## src/rtl/linear_input_loader_if.sv

```systemverilog
// linear_input_loader_if
//   Word stream carrying weights, bias and feature rows into the loader.
//
//   Handshake: a word transfers on a rising clock edge where s_valid && s_ready.
//   The master holds s_data/s_last stable while s_valid=1 and s_ready=0.
//   s_ready does not depend on s_valid. s_last marks the final word of a frame.
//
//   Signals:
//     s_valid  master->slave  word valid
//     s_ready  slave->master  slave can accept a word
//     s_data   master->slave  PRECISION-wide word
//     s_last   master->slave  final word of a frame
interface linear_input_loader_if #(
  parameter int PRECISION = 8
);
  logic                 s_valid;
  logic                 s_ready;
  logic [PRECISION-1:0] s_data;
  logic                 s_last;

  modport master (output s_valid, s_data, s_last, input s_ready);
  modport slave  (input s_valid, s_data, s_last, output s_ready);
endinterface

```

## src/rtl/linear_input_loader.sv

```systemverilog
// linear_input_loader
//   Unpacks a word stream into the parallel weight vector, bias word and
//   feature matrix used by the linear-layer multiplier. A complete operand
//   set is published atomically, with a one-cycle out_valid strobe. When
//   keep_params is high at emit, the next frame carries features only, and
//   the previous weights and bias are reused.
//
//   Frame layout:
//     full frame:    N weights, BIAS_WORDS bias words (LS word first),
//                    NUM_FEATURES*N features (row-major)
//     feature-only:  NUM_FEATURES*N features
//
//   Ports:
//     clk, rst      clock; synchronous active-high reset
//     s             stream slave (s_valid/s_ready/s_data/s_last)
//     keep_params   sampled in the emit cycle only
//     weights_out   published weight vector
//     bias_out      published bias
//     features_out  published feature matrix
//     out_valid     one-cycle strobe: new operand set published
//     frame_err     one-cycle strobe: malformed frame discarded
//     state_dbg     current FSM state, for observation only
//
//   BIAS_PRECISION must be an integer multiple of PRECISION.
module linear_input_loader #(
  parameter int PRECISION      = 8,
  parameter int BIAS_PRECISION = 32,
  parameter int NUM_FEATURES   = 2,
  parameter int N              = 16
) (
  input  logic                                          clk,
  input  logic                                          rst,
  linear_input_loader_if.slave                          s,
  input  logic                                          keep_params,
  output logic [N-1:0][PRECISION-1:0]                   weights_out,
  output logic [BIAS_PRECISION-1:0]                     bias_out,
  output logic [NUM_FEATURES-1:0][N-1:0][PRECISION-1:0] features_out,
  output logic                                          out_valid,
  output logic                                          frame_err,
  output logic [2:0]                                    state_dbg
);

  localparam int BIAS_WORDS = BIAS_PRECISION / PRECISION;
  localparam int FEAT_WORDS = NUM_FEATURES * N;
  // The counter is wide enough for the longest segment.
  localparam int CW         = $clog2(N + BIAS_WORDS + FEAT_WORDS);

  typedef enum logic [2:0] {
    S_WEIGHTS = 3'd0,
    S_BIAS    = 3'd1,
    S_FEAT    = 3'd2,
    S_EMIT    = 3'd3,
    S_DRAIN   = 3'd4
  } state_t;

  state_t                                        state_q, state_d;
  logic [CW-1:0]                                 cnt_q, cnt_d;
  logic                                          err_d;
  logic                                          ready;
  logic                                          accept;
  logic                                          publish;

  // Working buffers. These fill during a frame and are copied out only at emit.
  logic [N-1:0][PRECISION-1:0]                   w_buf;
  logic [BIAS_WORDS-1:0][PRECISION-1:0]          b_buf;
  logic [NUM_FEATURES-1:0][N-1:0][PRECISION-1:0] f_buf;
  logic [NUM_FEATURES-1:0][N-1:0][PRECISION-1:0] f_merged;

  // Ready depends only on state, and is held low while in reset.
  assign ready     = !rst && (state_q != S_EMIT);
  assign s.s_ready = ready;
  assign accept    = s.s_valid && ready;
  assign out_valid = (state_q == S_EMIT);
  assign state_dbg = state_q;

  // The feature buffer, with the current word dropped into its slot. At emit,
  // this lets the final feature word reach the outputs on the same edge
  // that accepts it.
  always_comb begin
    f_merged = f_buf;
    for (int r = 0; r < NUM_FEATURES; r++) begin
      for (int c = 0; c < N; c++) begin
        if (cnt_q == CW'(r * N + c)) f_merged[r][c] = s.s_data;
      end
    end
  end

  always_comb begin
    state_d = state_q;
    cnt_d   = cnt_q;
    err_d   = 1'b0;
    publish = 1'b0;
    case (state_q)
      S_WEIGHTS: begin
        if (accept) begin
          if (s.s_last) begin
            err_d   = 1'b1;
            state_d = S_WEIGHTS;
            cnt_d   = '0;
          end else if (cnt_q == CW'(N - 1)) begin
            state_d = S_BIAS;
            cnt_d   = '0;
          end else begin
            cnt_d = cnt_q + 1'b1;
          end
        end
      end
      S_BIAS: begin
        if (accept) begin
          if (s.s_last) begin
            err_d   = 1'b1;
            state_d = S_WEIGHTS;
            cnt_d   = '0;
          end else if (cnt_q == CW'(BIAS_WORDS - 1)) begin
            state_d = S_FEAT;
            cnt_d   = '0;
          end else begin
            cnt_d = cnt_q + 1'b1;
          end
        end
      end
      S_FEAT: begin
        if (accept) begin
          if (cnt_q == CW'(FEAT_WORDS - 1)) begin
            cnt_d = '0;
            if (s.s_last) begin
              state_d = S_EMIT;
              publish = 1'b1;
            end else begin
              // The frame is overlong, so skip to its real end.
              err_d   = 1'b1;
              state_d = S_DRAIN;
            end
          end else if (s.s_last) begin
            err_d   = 1'b1;
            state_d = S_WEIGHTS;
            cnt_d   = '0;
          end else begin
            cnt_d = cnt_q + 1'b1;
          end
        end
      end
      S_EMIT: begin
        cnt_d   = '0;
        state_d = keep_params ? S_FEAT : S_WEIGHTS;
      end
      S_DRAIN: begin
        if (accept && s.s_last) begin
          state_d = S_WEIGHTS;
          cnt_d   = '0;
        end
      end
      default: begin
        state_d = S_WEIGHTS;
        cnt_d   = '0;
      end
    endcase
  end

  always_ff @(posedge clk) begin
    if (rst) begin
      state_q      <= S_WEIGHTS;
      cnt_q        <= '0;
      frame_err    <= 1'b0;
      w_buf        <= '0;
      b_buf        <= '0;
      f_buf        <= '0;
      weights_out  <= '0;
      bias_out     <= '0;
      features_out <= '0;
    end else begin
      state_q   <= state_d;
      cnt_q     <= cnt_d;
      frame_err <= err_d;
      // A discarded frame leaves partial data in the buffers. The next
      // frame after any error is a full frame, which rewrites every slot
      // before the next publish.
      if (accept) begin
        case (state_q)
          S_WEIGHTS: begin
            for (int i = 0; i < N; i++) begin
              if (cnt_q == CW'(i)) w_buf[i] <= s.s_data;
            end
          end
          S_BIAS: begin
            for (int k = 0; k < BIAS_WORDS; k++) begin
              if (cnt_q == CW'(k)) b_buf[k] <= s.s_data;
            end
          end
          S_FEAT:  f_buf <= f_merged;
          default: ;
        endcase
      end
      if (publish) begin
        weights_out  <= w_buf;
        bias_out     <= b_buf;
        features_out <= f_merged;
      end
    end
  end

endmodule

```

## src/flat_wrapper.sv

```systemverilog
// flat-port wrapper written by rule: the top's interface ports become plain ports
module linear_input_loader_flat 
#(
  parameter int PRECISION      = 8,
  parameter int BIAS_PRECISION = 32,
  parameter int NUM_FEATURES   = 2,
  parameter int N              = 16
)
  (clk, rst, keep_params, weights_out, bias_out, features_out, out_valid, frame_err, state_dbg, s_s_valid, s_s_data, s_s_last, s_s_ready);
  linear_input_loader_if #(.PRECISION(PRECISION)) s_i ();
  input  logic clk;
  input  logic rst;
  input  logic keep_params;
  output logic [N-1:0][PRECISION-1:0] weights_out;
  output logic [BIAS_PRECISION-1:0] bias_out;
  output logic [NUM_FEATURES-1:0][N-1:0][PRECISION-1:0] features_out;
  output logic out_valid;
  output logic frame_err;
  output logic [2:0] state_dbg;
  input wire logic [$bits(s_i.s_valid)-1:0] s_s_valid;
  input wire logic [$bits(s_i.s_data)-1:0] s_s_data;
  input wire logic [$bits(s_i.s_last)-1:0] s_s_last;
  output wire logic [$bits(s_i.s_ready)-1:0] s_s_ready;
  assign s_i.s_valid = s_s_valid;
  assign s_i.s_data = s_s_data;
  assign s_i.s_last = s_s_last;
  assign s_s_ready = s_i.s_ready;
  linear_input_loader #(.PRECISION(PRECISION), .BIAS_PRECISION(BIAS_PRECISION), .NUM_FEATURES(NUM_FEATURES), .N(N)) u_core (.clk(clk), .rst(rst), .s(s_i), .keep_params(keep_params), .weights_out(weights_out), .bias_out(bias_out), .features_out(features_out), .out_valid(out_valid), .frame_err(frame_err), .state_dbg(state_dbg));
endmodule
```

## config.mk

```make
export PLATFORM = asap7
export DESIGN_NAME = linear_input_loader_flat
export DESIGN_NICKNAME = d
export VERILOG_FILES = /design/src/rtl/linear_input_loader_if.sv /design/src/rtl/linear_input_loader.sv /design/src/flat_wrapper.sv
export SDC_FILE = /design/constraint.sdc
export NUM_CORES = 2
export LEC_CHECK = 0
export ABC_AREA = 1
export BUFFER_PORTS_ARGS = -buffer_cell BUFx2_ASAP7_75t_R
export CORE_UTILIZATION = 45
export CORNER = WC
export CTS_BUF_LIST = BUFx2_ASAP7_75t_R
export CTS_CLUSTER_SIZE = 14
export DETAILED_ROUTE_END_ITERATION = 12
export PLACE_DENSITY = 0.76
export SLEW_MARGIN = 40
export SYNTH_ARGS = -nofsm -noshare
export SYNTH_HDL_FRONTEND = slang
export SYNTH_SLANG_ARGS = --single-unit
```

## constraint.sdc

```tcl
# times in ps, capacitances in fF
create_clock -name clk -period 480 [get_ports clk]
set_input_delay 24 -clock clk [delete_from_list [all_inputs] [get_ports clk]]
set_output_delay 24 -clock clk [all_outputs]
set_load 2 [all_outputs]
```

; Word-level counts from Yosys, hierarchy flattened
; Index checks and enable logic that the tools add are counted.
[totals]
ff_bits = 842
in_bits = 13
out_inout_bits = 422
wordCells = 243
[classes]
addsub = 1
eq_ne = 43
mux = 65
reduce_logical = 30
[ops]
columns = operator, n
row1 = 2-to-1 mux 8 bit, 32
row2 = equality test 6 x 5 -> 1 bit (second input constant), 16
row3 = 2-to-1 mux 6 bit, 10
row4 = AND reduction 3 bit, 20
row5 = equality test 6 x 4 -> 1 bit (second input constant), 8
row6 = 2-to-1 mux 3 bit, 11
row7 = equality test 6 x 3 -> 1 bit (second input constant), 4
row8 = case mux 6 bit (4 select lines), 1
row9 = case mux 3 bit (5 select lines), 1
row10 = equality test 6 x 2 -> 1 bit (second input constant), 2
row11 = != test 3 x 2 -> 1 bit (second input constant), 4
row12 = 2-to-1 mux 1 bit, 8
row13 = != test 2 x 1 -> 1 bit (second input constant), 4
row14 = AND reduction 7 bit, 1
row15 = adder 6 x 1 -> 6 bit (second input constant), 1
row16 = equality test 3 x 2 -> 1 bit (second input constant), 2
row17 = equality test 6 x 1 -> 1 bit (second input constant), 1
row18 = zero test 6 bit, 1
row19 = AND reduction 4 bit, 1
row20 = equality test 3 x 1 -> 1 bit (second input constant), 1
row21 = equality test 3 bit (second input constant), 1
row22 = logical AND 1 bit, 3
row23 = zero test 3 bit, 1
row24 = 2-to-1 mux 2 bit, 1
row25 = other kinds (4), 4

; Depth between registers and ports, before layout
[logic_depth]
ltp_word = 6
depth_mapped = 13
ltp_nobuf = 8

; Worst setup path before layout
; No wires, ideal clock.
[synth_timing]
kind = reg-to-reg
startpoint = reg u_core.cnt_q[5]
endpoint = reg u_core.w_buf[100] (netlist bit)
t_arrival_ps = 494.9
t_required_ps = 450.5
slack_ps = -44.4
stages_incl_launch_ff = 10
n_path_buf = 2
synth_period_minus_slack_ps = 524.4
path_cell_list = DFFHQNx1 NAND2x1 INVx1 BUFx2 NAND2x1 INVx1 NAND2x1 BUFx2 NOR2x1 NOR2x1
[synth_via]
elab_chain_cells = 2
[synth_lines]
columns = item, line_no
row1 = start: declaration, linear_input_loader.sv:57  ; logic [CW-1:0] cnt_q, cnt_d;
row2 = start signal: assignment, linear_input_loader.sv:173  ; cnt_q <= cnt_d;
row3 = equality test 6 x 4 -> 1 bit, linear_input_loader.sv:182  ; if (cnt_q == CW'(i)) w_buf[i] <= s.s_data;
row4 = AND reduction 3 bit (no line), n/a
row5 = end signal: indexed assignment, linear_input_loader.sv:182
row6 = end: declaration, linear_input_loader.sv:64  ; logic [N-1:0][PRECISION-1:0] w_buf;
; Every way passes these cells.
; A chain may end at the register's enable or synchronous reset.

; Final worst setup path
[layout_timing]
startpoint = reg u_core.state_q[0], in the netlist u_core.state_dbg[0]
endpoint = reg, netlist name u_core.features_out[195]
[layout_via]
elab_chain_cells = 5
word_cells_on_any_way = 6
cone_classes = 2 x eq/ne / 2 x mux / 2 x reduce/logical
[layout_lines]
columns = item, line_no
row1 = start: declaration, linear_input_loader.sv:56  ; state_t state_q, state_d;
row2 = start signal: assignment, linear_input_loader.sv:172  ; state_q <= state_d;
row3 = != test 3 x 2 -> 1 bit, linear_input_loader.sv:70  ; assign ready = !rst && (state_q != S_EMIT);
row4 = logical AND 1 bit, linear_input_loader.sv:70
row5 = logical AND 1 bit, linear_input_loader.sv:72  ; assign accept = s.s_valid && ready;
row6 = 2-to-1 mux 1 bit, linear_input_loader.sv:123  ; if (accept) begin
row7 = 2-to-1 mux 1 bit (*), linear_input_loader.sv:93  ; case (state_q)
; Every way passes the cells marked *; elsewhere a longest branch is shown, timed or not.

==> results.sh <==
export IMPL_vdd_drop_max_v=0.00158
export IMPL_nNetsFinal=5988
export IMPL_yosysWarnings=1
export IMPL_crit_type="reg -> reg"
export IMPL_ant_nets=0
export IMPL_syn_nets=5172
export IMPL_grt_usage=0.118
export IMPL_overflow=0
export IMPL_grt_max_degree=75
export IMPL_fillers=6468
export IMPL_drv_slew=0
export IMPL_crit_start="u_core.state_dbg[0]"
export IMPL_power_density_mw_per_mm2=3780
export IMPL_clock_root_buffer="BUFx2"
export IMPL_hp_start="rst"
export IMPL_cap_violations=0
export IMPL_numCtsBuffers=154
export IMPL_fmaxAchievable_mhz=1810
export IMPL_drive_above_1_share=0.274
export IMPL_num_vias=44400
export IMPL_remaining_drc_errors=0
export IMPL_io_buffers=434
export IMPL_first_pass_iters=5
export IMPL_hold_ws_ps=-179
export IMPL_grt_pass1_vias=39800
export IMPL_antenna_cells=0
export IMPL_path_clk_slew_ps=36
export IMPL_fp_dieH_um=38.8
export IMPL_avgViaCountPerCell=6.91
export IMPL_synth_area_um2=609
export IMPL_start_kind="flip-flop"
export IMPL_cts_sinks=842
export IMPL_utilization=0.553
export IMPL_synthCells=5159
export IMPL_critPathArrivalTime_ps=750
export IMPL_gp_congestion=0.566
export IMPL_drt_wirelength_per_cell_um=2.36
export IMPL_violations="negative hold slack, negative setup slack"
export IMPL_cp_max_fo=7
export IMPL_rsz0062_at_grt="yes"
export IMPL_clock_latency_ps=239
export IMPL_total_power_mw=2.80
export IMPL_ios=435
export IMPL_drt_total_wl_um=15100
export IMPL_relSlewSlack=0.394
export IMPL_fin_crit_sh=1.15
export IMPL_cts_buffer_depth=3
export IMPL_h_tree_depth=4
export IMPL_start_util=0.455
export IMPL_gr_usage_m4=0.0342
export IMPL_synth_cell_types=32
export IMPL_critical_path_required_ps=676
export IMPL_worst_pin_slew_ps=194
export IMPL_p_leak_nw=11200
export IMPL_fin_ws_ps=-73.4
export IMPL_synth_area_per_cell_um2=0.118
export IMPL_setup_viol=718
export IMPL_top_usage_layer="M2"
export IMPL_hp_class="in -> reg"
export IMPL_finalHoldViolations=6
export IMPL_ys_seq_elements=842
export IMPL_grt_pass1_wl_um=22400
export IMPL_dieArea_mm2=0.00150
export IMPL_drtIter0Drc=682
export IMPL_cts_tree="built"
export IMPL_place_hpwl_um=9810
export IMPL_timing_rr_start="u_core.state_dbg[0]"
export IMPL_synth_seq_area_share=0.403
export IMPL_period_needed_ps=553
export IMPL_critPathCaptureType="flip-flop"
export IMPL_use_m3=0.222
export IMPL_areaGrowthSynthToFinish_pct=21.6
export IMPL_num_rows=135
export IMPL_die_w_um=38.8
export IMPL_skew_ps=29.2
export IMPL_status="finished, violations left"
export IMPL_grtUsagem2=0.294
export IMPL_core_area_mm2=0.00134
metrics by stage:
stage          hold WS, ps  setup WS, ps  cells  TNS, ps  cell area, um^2
2_1_floorplan         49.6         -12.8   5159    -3182              626
5_1_grt               -224         -84.8   6417   -32479              741
3_5_place_dp          70.7         -15.9   5848    -1970              665
3_3_place_gp          70.4         -10.4   5840     -620              662
6_report              -179         -73.4   6417   -24481              741
4_1_cts               -201         -50.1   6367    -4286              729
cells in the mapped netlist:
master    instances  area (um^2)
OR4x1             8        0.816
AOI22x1           1        0.146
INVx4             1       0.0875
NAND3x1           5        0.802
NAND2x1        1325          116
INVx1           819         35.8
AND4x1            1        0.102
BUFx2           303         22.1
AND5x1            1        0.117
BUFx3             9        0.787
BUFx6f           10         1.46
OR3x1             1       0.0875
NOR2x1          528         46.2
BUFx5             1        0.117
AOI21x1         710         82.8
XOR2x2            2        0.321
AND3x1           25         2.19
DFFHQNx1        842          246
NOR3x1            2        0.321
OA21x2           48         4.90
NOR2x2            3        0.437
MAJx2             1        0.131
AND2x2           28         2.45
BUFx4f           25         2.92
AO21x1          362         31.7
OR5x1             1        0.117
AOI221x1          3        0.612
OR2x2            36         3.15
OAI21x1          53         6.18
INVx3             1       0.0729
NAND2x2           3        0.437
INVx2             1       0.0583
logic make-up after synthesis:
| group | Yosys count | synth area share |
|---|---|---|
| simple gates | 1967 | 0.284 |
| compound gates | 1177 | 0.207 |
| buf+inv | 1170 | 0.104 |
| flops | 842 | 0.403 |
| xor+xnor | 2 | 0.000527 |
| fa+ha+maj | 1 | 0.000216 |
layout make-up:
| cell class | instances | area (um^2) | area share |
|---|---|---|---|
| multi-input cells | 3147 | 315 | 0.425 |
| flip-flops and latches | 842 | 246 | 0.332 |
| well taps | 338 | 9.86 | 0.0133 |
| clock inverters | 32 | 2.90 | 0.00392 |
| inverters | 822 | 36.6 | 0.0494 |
| repair buffers | 1008 | 114 | 0.154 |
| clock buffers | 228 | 16.6 | 0.0224 |
power breakdown:
part | switching [mW] | internal [mW]
clock network | 0.622 | 0.389
logic | 0.102 | 0.0462
registers | 0.00148 | 1.63
sequential cells by signal, summed over array words and instances (netlist names):
signal / flops
u_core.state_dbg: 3
u_core.frame_err: 1
u_core.b_buf: 32
u_core.w_buf: 128
u_core.weights_out: 128
u_core.bias_out: 32
u_core.features_out: 256
u_core.f_buf: 256
u_core.cnt_q: 6
per-layer routing:
layer	vias up	routed length [um]
M7	-	0
M6	0	0
M5	2	411
M4	414	1710
M3	2614	6960
M2	24100	6030
M1	17300	-
what timing repair did:
| item | CTS | global route |
|---|---|---|
| gates cloned | 47 | 12 |
| hold buffers | 169 | 13 |
| endpoints found under the setup margin | 618 | 733 |
| setup buffers | 44 | 14 |
| endpoints found under the hold margin | 842 | 329 |
| pin swaps | 24 | 30 |
final timing paths:
kind / endpoint / slack, ps / cells after the start
worst max-delay path: u_core.features_out[195] / -73 / 14
worst min-delay path: u_core.weights_out[46] / -179 / 2
worst max register to register: u_core.features_out[195] / -73 / 14
worst min register to register: u_core.w_buf[57] / 78 / 1
layout by cell type (no fill, tap or decap), types with 24 or more instances in the layout:
master	instances
BUFx3	49
AND2x2	28
NAND2x2	246
INVx1	804
AOI21x1	710
OA21x2	48
OAI21x1	53
BUFx12f	135
BUFx2	894
AND3x1	24
INVx2	25
BUFx6f	100
AO21x1	362
NOR2x1	516
DFFHQNx1	842
NAND2x1	1082
OR2x2	36
worst max-delay path, stage by stage (launching register included):
cell and delay (ps):
DFFHQNx1 109, INVx6 20, AND3x4 42, NOR2x2 17
BUFx2 36, BUFx6f 26, NAND2x2 21, NOR2x2 25
NAND2x2 35, BUFx12f 40, BUFx12f 32, BUFx6f 33
BUFx12f 27, NAND2x1 15, AOI21x1 18
Power figures use the tool's default switching activity.
